[config.mk]
export PLATFORM = asap7
export DESIGN_NAME = zeroasic_mae_core_flat
export DESIGN_NICKNAME = d
export VERILOG_FILES = /design/src/rtl/zeroasic_mae_pkg.sv /design/src/rtl/zeroasic_mae_core_if.sv /design/src/rtl/zeroasic_mae_reg.sv /design/src/rtl/zeroasic_mae_core.sv /design/src/flat_wrapper.sv
export SDC_FILE = /design/constraint.sdc
export NUM_CORES = 1
export LEC_CHECK = 0
export BUFFER_PORTS_ARGS = -buffer_cell BUFx4_ASAP7_75t_R
export CORE_MARGIN = 1.2
export CORE_UTILIZATION = 60
export CORNER = BC
export DETAILED_ROUTE_END_ITERATION = 16
export PLACE_DENSITY = 0.86
export SYNTH_ARGS = -nofsm -noshare
export SYNTH_HDL_FRONTEND = slang
export SYNTH_SLANG_ARGS = --single-unit
[constraint.sdc]
# times in ps, capacitances in fF
create_clock -name vclk -period 940
set_input_delay 94 -clock vclk [all_inputs]
set_output_delay 94 -clock vclk [all_outputs]
set_load 1 [all_outputs]
[src/rtl/zeroasic_mae_pkg.sv]
// Shared widths, accumulator word type and product sign-extension for the MAE core.
package zeroasic_mae_pkg;

  localparam int unsigned A_W    = 18;
  localparam int unsigned B_W    = 18;
  localparam int unsigned PROD_W = 36;
  localparam int unsigned P_W    = 40;

  typedef logic [P_W-1:0] acc_t;

  // Widen a signed product to the accumulator width.
  function automatic acc_t sext_prod(input logic [PROD_W-1:0] p);
    return {{(P_W-PROD_W){p[PROD_W-1]}}, p};
  endfunction

endpackage

[src/rtl/zeroasic_mae_core_if.sv]
// Operand, control and result bundle of the MAE core.
interface zeroasic_mae_core_if;
  import zeroasic_mae_pkg::*;

  logic signed [A_W-1:0] A;
  logic                  A_EN;
  logic                  A_SRST_N;
  logic                  A_BYPASS;
  logic signed [B_W-1:0] B;
  logic                  B_EN;
  logic                  B_SRST_N;
  logic                  B_BYPASS;
  logic                  P_EN;
  logic                  P_SRST_N;
  logic                  P_BYPASS;
  logic [P_W-1:0]        P;

  modport slave (
    input  A, A_EN, A_SRST_N, A_BYPASS,
    input  B, B_EN, B_SRST_N, B_BYPASS,
    input  P_EN, P_SRST_N, P_BYPASS,
    output P
  );

  modport master (
    output A, A_EN, A_SRST_N, A_BYPASS,
    output B, B_EN, B_SRST_N, B_BYPASS,
    output P_EN, P_SRST_N, P_BYPASS,
    input  P
  );

endinterface

[src/rtl/zeroasic_mae_reg.sv]
// Pipeline register with enable, sync clear, async clear and a static-present / runtime-bypass output mux.
module zeroasic_mae_reg #(
  parameter int unsigned W       = 18,
  parameter int unsigned PRESENT = 0
) (
  input  logic         clk,
  input  logic         rst_n,
  input  logic [W-1:0] i_d,
  input  logic         i_en,
  input  logic         i_srst_n,
  input  logic         i_bypass,
  output logic [W-1:0] o_q
);

  logic [W-1:0] r_q;

  // Keeps clocking even when bypassed at runtime.
  always_ff @(posedge clk or negedge rst_n) begin
    if (!rst_n) begin
      r_q <= '0;
    end else if (!i_srst_n) begin
      r_q <= '0;
    end else if (i_en) begin
      r_q <= i_d;
    end
  end

  assign o_q = ((PRESENT != 0) && !i_bypass) ? r_q : i_d;

endmodule

[src/rtl/zeroasic_mae_core.sv]
// 18x18 signed multiplier with optional A/B/P staging and an optional 40-bit accumulating post-adder.
module zeroasic_mae_core
  import zeroasic_mae_pkg::*;
#(
  parameter int unsigned BYPASS_A          = 0,
  parameter int unsigned BYPASS_B          = 0,
  parameter int unsigned BYPASS_P          = 0,
  parameter int unsigned POST_ADDER_STATIC = 0
) (
  input  logic               CLK,
  input  logic               C_ARST_N,
  zeroasic_mae_core_if.slave mae
);

  logic signed [A_W-1:0]    w_a_q;
  logic signed [B_W-1:0]    w_b_q;
  logic signed [PROD_W-1:0] w_prod;
  acc_t                     w_prod_x;
  acc_t                     w_p_mult;
  acc_t                     w_acc_sum;
  acc_t                     w_p_macc;
  acc_t                     r_acc;

  zeroasic_mae_reg #(.W(A_W), .PRESENT(BYPASS_A)) u_reg_a (
    .clk      (CLK),
    .rst_n    (C_ARST_N),
    .i_d      (mae.A),
    .i_en     (mae.A_EN),
    .i_srst_n (mae.A_SRST_N),
    .i_bypass (mae.A_BYPASS),
    .o_q      (w_a_q)
  );

  zeroasic_mae_reg #(.W(B_W), .PRESENT(BYPASS_B)) u_reg_b (
    .clk      (CLK),
    .rst_n    (C_ARST_N),
    .i_d      (mae.B),
    .i_en     (mae.B_EN),
    .i_srst_n (mae.B_SRST_N),
    .i_bypass (mae.B_BYPASS),
    .o_q      (w_b_q)
  );

  assign w_prod   = PROD_W'(w_a_q) * PROD_W'(w_b_q);
  assign w_prod_x = sext_prod(w_prod);

  zeroasic_mae_reg #(.W(P_W), .PRESENT(BYPASS_P)) u_reg_p (
    .clk      (CLK),
    .rst_n    (C_ARST_N),
    .i_d      (w_prod_x),
    .i_en     (mae.P_EN),
    .i_srst_n (mae.P_SRST_N),
    .i_bypass (mae.P_BYPASS),
    .o_q      (w_p_mult)
  );

  // Accumulator wraps modulo 2^40; a sync clear drops the current product.
  always_ff @(posedge CLK or negedge C_ARST_N) begin
    if (!C_ARST_N) begin
      r_acc <= '0;
    end else if (!mae.P_SRST_N) begin
      r_acc <= '0;
    end else if (mae.P_EN) begin
      r_acc <= w_acc_sum;
    end
  end

  assign w_acc_sum = r_acc + w_prod_x;
  assign w_p_macc  = (BYPASS_P != 0) ? r_acc : w_acc_sum;
  assign mae.P     = (POST_ADDER_STATIC != 0) ? w_p_macc : w_p_mult;

endmodule
[src/flat_wrapper.sv]
// flat-port wrapper written by rule: the top's interface ports become plain ports
module zeroasic_mae_core_flat import zeroasic_mae_pkg::*;
#(
  parameter int unsigned BYPASS_A          = 0,
  parameter int unsigned BYPASS_B          = 0,
  parameter int unsigned BYPASS_P          = 0,
  parameter int unsigned POST_ADDER_STATIC = 0
)
  (CLK, C_ARST_N, mae_A, mae_A_EN, mae_A_SRST_N, mae_A_BYPASS, mae_B, mae_B_EN, mae_B_SRST_N, mae_B_BYPASS, mae_P_EN, mae_P_SRST_N, mae_P_BYPASS, mae_P);
  zeroasic_mae_core_if mae_i ();
  input  logic CLK;
  input  logic C_ARST_N;
  input wire logic [$bits(mae_i.A)-1:0] mae_A;
  input wire logic [$bits(mae_i.A_EN)-1:0] mae_A_EN;
  input wire logic [$bits(mae_i.A_SRST_N)-1:0] mae_A_SRST_N;
  input wire logic [$bits(mae_i.A_BYPASS)-1:0] mae_A_BYPASS;
  input wire logic [$bits(mae_i.B)-1:0] mae_B;
  input wire logic [$bits(mae_i.B_EN)-1:0] mae_B_EN;
  input wire logic [$bits(mae_i.B_SRST_N)-1:0] mae_B_SRST_N;
  input wire logic [$bits(mae_i.B_BYPASS)-1:0] mae_B_BYPASS;
  input wire logic [$bits(mae_i.P_EN)-1:0] mae_P_EN;
  input wire logic [$bits(mae_i.P_SRST_N)-1:0] mae_P_SRST_N;
  input wire logic [$bits(mae_i.P_BYPASS)-1:0] mae_P_BYPASS;
  output wire logic [$bits(mae_i.P)-1:0] mae_P;
  assign mae_i.A = mae_A;
  assign mae_i.A_EN = mae_A_EN;
  assign mae_i.A_SRST_N = mae_A_SRST_N;
  assign mae_i.A_BYPASS = mae_A_BYPASS;
  assign mae_i.B = mae_B;
  assign mae_i.B_EN = mae_B_EN;
  assign mae_i.B_SRST_N = mae_B_SRST_N;
  assign mae_i.B_BYPASS = mae_B_BYPASS;
  assign mae_i.P_EN = mae_P_EN;
  assign mae_i.P_SRST_N = mae_P_SRST_N;
  assign mae_i.P_BYPASS = mae_P_BYPASS;
  assign mae_P = mae_i.P;
  zeroasic_mae_core #(.BYPASS_A(BYPASS_A), .BYPASS_B(BYPASS_B), .BYPASS_P(BYPASS_P), .POST_ADDER_STATIC(POST_ADDER_STATIC)) u_core (.CLK(CLK), .C_ARST_N(C_ARST_N), .mae(mae_i));
endmodule
**After elaboration in Yosys (flattened, before gate mapping)**

Index checks and enable logic that the tools add are counted.
W data, S select, Z words.

- Output and inout port bits: 40
- Logic and storage cells: 1
- Input bits: 47
- Flip-flop bits (word level): 0

- $mul: 1

Operators by type and width:

| kind | number |
|---|---|
| $mul A18 B18 Y36 | 1 |

**Longest topological paths before layout**

Gate-level depths: netlist of run 1.

- Depth after elaboration: 1
- Gate-level depth with buffers: 25
- Gate-level depth less buffers: 24

**By module**

A second synthesis of run 1 with hierarchy kept.

- Cell total of the unflattened synthesis: 1679
- Area total of the unflattened synthesis: 176.710 um2

By module, submodules not included:

| module | sequential area each (um2) | cells an instance | instances | area each (um2) |
|---|---|---|---|---|
| zeroasic_mae_core | 0.000 | 1603 | 1 | 171.169 |
| zeroasic_mae_reg at u_core.u_reg_p | 0.000 | 40 | 1 | 2.916 |
| zeroasic_mae_reg at u_core.u_reg_a ... | 0.000 | 18 | 2 | 1.312 |

**Worst setup path before layout of run 1**

Ideal clock, no wire load.

- Path kind: input-to-output
- Start point: input mae_B[3]
- End point: output mae_P[34]
- Data required time: 846.0 ps
- Path buffers: 2
- Arrival: 684.7 ps
- Stages: 24
- Slack: 161.3 ps
- Cell sequence: BUFx2 XNOR2x2 XNOR2x2 AND2x2 BUFx2 XNOR2x2 INVx1 FAx1 INVx1 FAx1 INVx1 FAx1 INVx1 FAx1 OR2x2 MAJx2 MAJx2 MAJx2 MAJx2 MAJx2 MAJx2 MAJx2 OA21x2 XNOR2x1

- Cells in the longest elaborated chain, start to end: 1

RTL lines:

| item | RTL line | RTL |
|---|---|---|
| start: declaration | flat_wrapper.sv:17 | `input wire logic [$bits(mae_i.B)-1:0] mae_B;` |
| $mul A18 B18 Y36 | zeroasic_mae_core.sv:44 | `assign w_prod = PROD_W'(w_a_q) * PROD_W'(w_b_q);` |
| end: declaration | flat_wrapper.sv:24 | `output wire logic [$bits(mae_i.P)-1:0] mae_P;` |

Every way passes these cells.

**Worst setup path after layout of run 1**

- Start point: input mae_B[4]
- End point: output mae_P[34]

The elaborated chain is that of the path after synthesis.

==> results.py, run 1 <==
metrics = {
    "setup_path": {
        "worstSetupStartpointType": "primary input",
        "worstSetupStartpoint": "mae_B[4]",
        "path_max_fanout": 21,
        "path_class": "primary input to output port",
        "cp.required_ps": 846,
        "critPathCaptureType": "output port",
        "worstPathArrival_ps": 746,
    },
    "sta": {
        "tightest_slew_ps": 139,
        "hold_violations": 0,
        "finalCritPeriodShare": 0.894,
        "hold_ws_ps": 248,
        "relSlewSlack": 0.564,
        "rsz0062_at_grt": "false",
        "max_freq_ghz": 1.19,
        "final-setup-viol-count": 0,
        "tns_ps": 0,
        "final_max_slew_viol_count": 0,
        "period_minus_slack_ps": 840,
    },
    "routing": {
        "vias": 11400,
        "drt_iter0_markers": 187,
        "post-route-drc-count": 0,
        "avgViaCountPerCell": 6.59,
        "finalWirelength_um": 3150,
        "dr.pass1.iters": 4,
        "wl_per_cell_um": 1.82,
        "final_antenna_net_count": 0,
    },
    "die": {
        "die_w_um": 19.3,
        "dieHeight_um": 19.3,
        "start_util": 0.608,
        "core_um2": 282,
        "dieArea_um2": 372,
        "num_rows": 62,
        "num_io_pins": 87,
    },
    "worst_hold_path": {
        "min_path_cells": 3,
        "worstHoldPathType": "primary input to output port",
        "worstHoldStart": "mae_B[0]",
        "holdPathEnd": "mae_P[0]",
    },
    "cells_and_area": {
        "seq_cells": 0,
        "utilization": 0.627,
        "drive_above_1_share": 0.403,
        "antenna_cells": 0,
        "ff_latch_area_um2": 0,
        "nNetsFinal": 1949,
        "area_growth_pct": 3.23,
        "nClkBuffers": 0,
        "final_cells": 1728,
    },
    "logic_synthesis": {
        "syn-cell-area_um2": 171,
        "netlist_instances": 1606,
        "yosysUniqueCellTypes": 34,
        "synth_nets": 1949,
        "yosysSeqAreaShare": 0,
        "ys_warn_count": 1,
        "syn_avg_cell_area_um2": 0.107,
    },
    "clock_network": {
        "cts_hold_buf": 0,
        "cts_setup_buffers": 0,
        "cts_resized": 0,
    },
    "grt": {
        "grt_use_total": 0.109,
        "grt_overflow": 0,
        "grt_first_pass_wirelength_um": 5460,
        "grt_pass1_vias": 11700,
        "grt_start_max_net_pins": 27,
    },
    "placed_design": {
        "finalWeightedCongestion": 0.581,
        "portBuffers": 76,
        "placed_cells_incl_taps": 1728,
        "post-dp-hpwl_um": 2730,
    },
    "run": {
        "drv_cap": 0,
    },
    "outcome": {
        "status": "complete, no violations",
    },
}
## cell type report
type               count  area, um^2
fillers             1298         105
inverters            457        20.0
multi-input cells   1069         145
well taps            124        3.62
repair buffers        78        7.93
## worst max-delay path by stage
stage	endpoint	slack (ps)	cells past startpoint
2_1_floorplan	mae_P[34]	161	24
3_3_place_gp	mae_P[34]	113	24
3_5_place_dp	mae_P[34]	101	24
4_1_cts	mae_P[34]	101	24
5_1_grt	mae_P[34]	80	24
6_report	mae_P[34]	100	24
## critical path, cell delays in order
cell     delay (ps)
BUFx4            25
XNOR2x2          31
XNOR2x2          20
AND2x2           29
XNOR2x2          35
INVx1            47
FAx1             58
INVx1            16
FAx1             35
INVx1            16
FAx1             31
INVx1            14
FAx1             61
OR2x2            29
MAJx2            21
MAJx2            21
MAJx2            22
MAJx2            21
MAJx2            21
MAJx2            21
MAJx2            20
OA21x2           14
XNOR2x1          14
BUFx4            19
## metal layers
layer	vias to the layer above	routed length (um)	track usage
M1	3860	-	-
M2	6604	951	0.251
M3	868	1700	0.246
M4	47	461	0.0227
M5	0	38	0.00596
M6	0	0	0
M7	-	0	0
## cells by family after synthesis
kind of cell / synth area share
AO/OA/AOI/OAI: 0.0451
AND/OR/NAND/NOR: 0.249
buffers and inverters: 0.152
XOR/XNOR: 0.161
adder cells (fa/ha/maj): 0.393
## placed cells by master (no fill, tap or decap), types with 13 or more instances in the layout
cell     netlist  routed
XNOR2x2       83      83
NOR2x1        57      57
FAx1         296     296
AO21x1        13      13
BUFx4          0      76
XOR2x2        76      76
MAJx2         53      53
OA21x2        22      22
INVx1        457     457
OR2x2         24      24
OR3x1         13      13
NAND2x1       61      61
AND2x2       298     298
## cell usage after synthesis (all sizes together) (2+ instances only)
library cell,count,share of area
AND2,301,0.15
AND3,12,0.0061
AND4,7,0.0042
AO21,13,0.0066
AO221,3,0.0026
AOI21,5,0.0034
BUF,80,0.035
FA,296,0.35
INV,457,0.12
MAJ,53,0.041
NAND2,61,0.031
NAND3,2,0.0019
NOR2,57,0.029
OA21,22,0.013
OA211,4,0.0027
OA22,3,0.0026
OAI21,12,0.0082
OR2,24,0.012
OR3,13,0.0066
OR4,2,0.0012
XNOR2,95,0.090
XOR2,76,0.071
## metrics by stage
stage	area (um^2)	worst slack [ps]
6_report	177	99.6
5_1_grt	177	79.9
4_1_cts	177	101
3_5_place_dp	177	101
3_3_place_gp	177	113
2_1_floorplan	171	161
Power of run 1 is not shown: default switching activity piles up to over one toggle a cycle in this logic, so the estimate is an artifact.
==> run 2, diff against run 1 <==
==> constraint.sdc (replaced) <==
# times in ps, capacitances in fF
create_clock -name vclk -period 940
set_input_delay 188 -clock vclk [all_inputs]
set_output_delay 188 -clock vclk [all_outputs]
set_load 1 [all_outputs]
==> run 2 against run 1 <==
  * The run now ends with negative setup slack unresolved
  * Final cell count is 8.6% higher
  * Design area is 9.9% higher
  * Setup slack worse by 120 ps
  * Hold slack better by 180 ps
  * Flip-flop and latch count stayed put
  * Maximum frequency is 12% lower
  * Global-route usage is 1.0 points higher
  * Critical path depth is 2 lower
  * Sequential share of layout area stayed put
  * Utilization is 6.2 points higher
  * Die area stayed put
  * Non-clock buffer count is 148 higher
==> results.py, run 2 (synthesis results as in run 1) <==
metrics = {
    "placed_design": {
        "portBuffers": 76,
        "finalWeightedCongestion": 0.601,
        "post-dp-hpwl_um": 2980,
    },
    "setup_path": {
        "worstPathArrival_ps": 769,
        "cp.required_ps": 752,
        "worstSetupStartpointType": "primary input",
        "path_class": "primary input to output port",
        "path_max_fanout": 6,
        "critPathCaptureType": "output port",
    },
    "worst_hold_path": {
        "min_path_cells": 3,
        "worstHoldStart": "mae_B[0]",
        "holdPathEnd": "mae_P[0]",
        "worstHoldPathType": "primary input to output port",
    },
    "sta": {
        "final_max_slew_viol_count": 0,
        "hold_violations": 0,
        "max_freq_ghz": 1.04,
        "relSlewSlack": 0.729,
        "layout_setup_ws_ps": -17.0,
        "finalCritPeriodShare": 1.02,
        "tns_ps": -109,
        "rsz0062_at_grt": "true",
        "final-setup-viol-count": 8,
        "tightest_slew_ps": 86.7,
        "period_minus_slack_ps": 957,
    },
    "die": {
        "start_util": 0.608,
        "dieArea_um2": 372,
        "core_um2": 282,
        "num_rows": 62,
        "dieHeight_um": 19.3,
        "die_w_um": 19.3,
        "num_io_pins": 87,
    },
    "grt": {
        "grt_overflow": 0,
        "grt_first_pass_wirelength_um": 5910,
        "grt_start_max_net_pins": 25,
        "grt_use_total": 0.120,
        "grt_pass1_vias": 12500,
    },
    "cells_and_area": {
        "nNetsFinal": 2097,
        "nClkBuffers": 0,
        "ff_latch_area_um2": 0,
        "fillers": 1063,
        "drive_above_1_share": 0.465,
        "final_cell_mix": "INVx1, FAx1, AND2x2",
        "antenna_cells": 0,
        "area_growth_pct": 13.4,
        "seq_cells": 0,
        "layout_commonest_cell": "INVx1",
        "multi_input_area_um2": 147,
    },
    "routing": {
        "final_antenna_net_count": 0,
        "wl_m2_um": 1040,
        "vias": 12900,
        "drt_iter0_markers": 369,
        "wl_per_cell_um": 2.16,
        "avgViaCountPerCell": 6.85,
        "wl_m3_um": 2270,
        "m4WireLength_um": 650,
        "post-route-drc-count": 0,
        "finalWirelength_um": 4050,
        "dr.pass1.iters": 4,
    },
    "outcome": {
        "violations": "negative setup slack",
        "status": "finished, violations left",
    },
    "run": {
        "drv_cap": 0,
    },
    "clock_network": {
        "cts_hold_buf": 0,
    },
}
-- run 2: cell types whose count changed in the layout (fill, tap and decap cells not counted), moves of 10 or more --
cell	delta
BUFx3	+125
BUFx4	-25
BUFx4f	+22
BUFx6f	+15
NAND2x1	-14
NAND2x2	+14
AND2x2	-12
AND2x4	+12
BUFx12f	+10
-- run 2: area by class of cell --
cell class,instances,share of cell area
Inverter,457,0.103
Multi-Input combinational cell,1069,0.756
Timing Repair Buffer,226,0.122
Tap cell,124,0.0186
-- run 2: stage by stage --
| stage | cells | utilization | instance area, um^2 | hold slack (ps) | worst slack, ps |
|---|---|---|---|---|---|
| after floorplan | 1606 | - | 171 | 405 | -2.33 |
| after global placement | 1811 | 0.654 | 185 | 434 | -22.2 |
| after detailed placement | 1811 | 0.654 | 185 | 434 | -26.9 |
| after CTS | 1838 | 0.665 | 188 | 428 | 0.0610 |
| after global routing | 1876 | 0.689 | 194 | 430 | -41.5 |
| final | 1876 | 0.689 | 194 | 428 | -17.0 |
-- run 2: worst max-delay path, cell delays in order --
cell and delay (ps):
BUFx4 17, INVx2 12, BUFx6f 17, BUFx3 18, NOR2x1 12, FAx1 46, FAx1 64, FAx1 50
INVx1 17, FAx1 37, INVx1 17, FAx1 41, INVx1 19, FAx1 47, BUFx3 21, XOR2x2 30
AND3x1 24, NAND2x1 10, OA21x2 18, OA21x2 14, XNOR2x1 26, BUFx4f 19
-- run 2: how the worst max path moves through the flow --
| stage | slack, ps | from | to |
|---|---|---|---|
| after CTS | 0.06 | mae_B[5] | mae_P[33] |
| after global placement | -22 | mae_B[7] | mae_P[33] |
| final | -17 | mae_B[17] | mae_P[37] |
| after floorplan | -2 | mae_A[17] | mae_P[34] |
| after global routing | -41 | mae_B[17] | mae_P[39] |
| after detailed placement | -27 | mae_B[7] | mae_P[33] |
-- run 2: timing repair --
item                                    CTS  global route
gates cloned                              1             2
pin swaps                                40            97
endpoints found under the setup margin   15            18
gates resized for setup                  21            71
setup buffers                            26            36
-- run 2: routing by layer --
layer | share of wire | global-route usage | up-vias
M5 | 0.024 | 0.00795 | 0
M1 | - | - | 4167
M3 | 0.56 | 0.274 | 1297
M4 | 0.16 | 0.0270 | 114
M7 | 0 | 0 | -
M2 | 0.26 | 0.266 | 7281
M6 | 0 | 0 | 0
Power of run 2 is left out for the same reason.
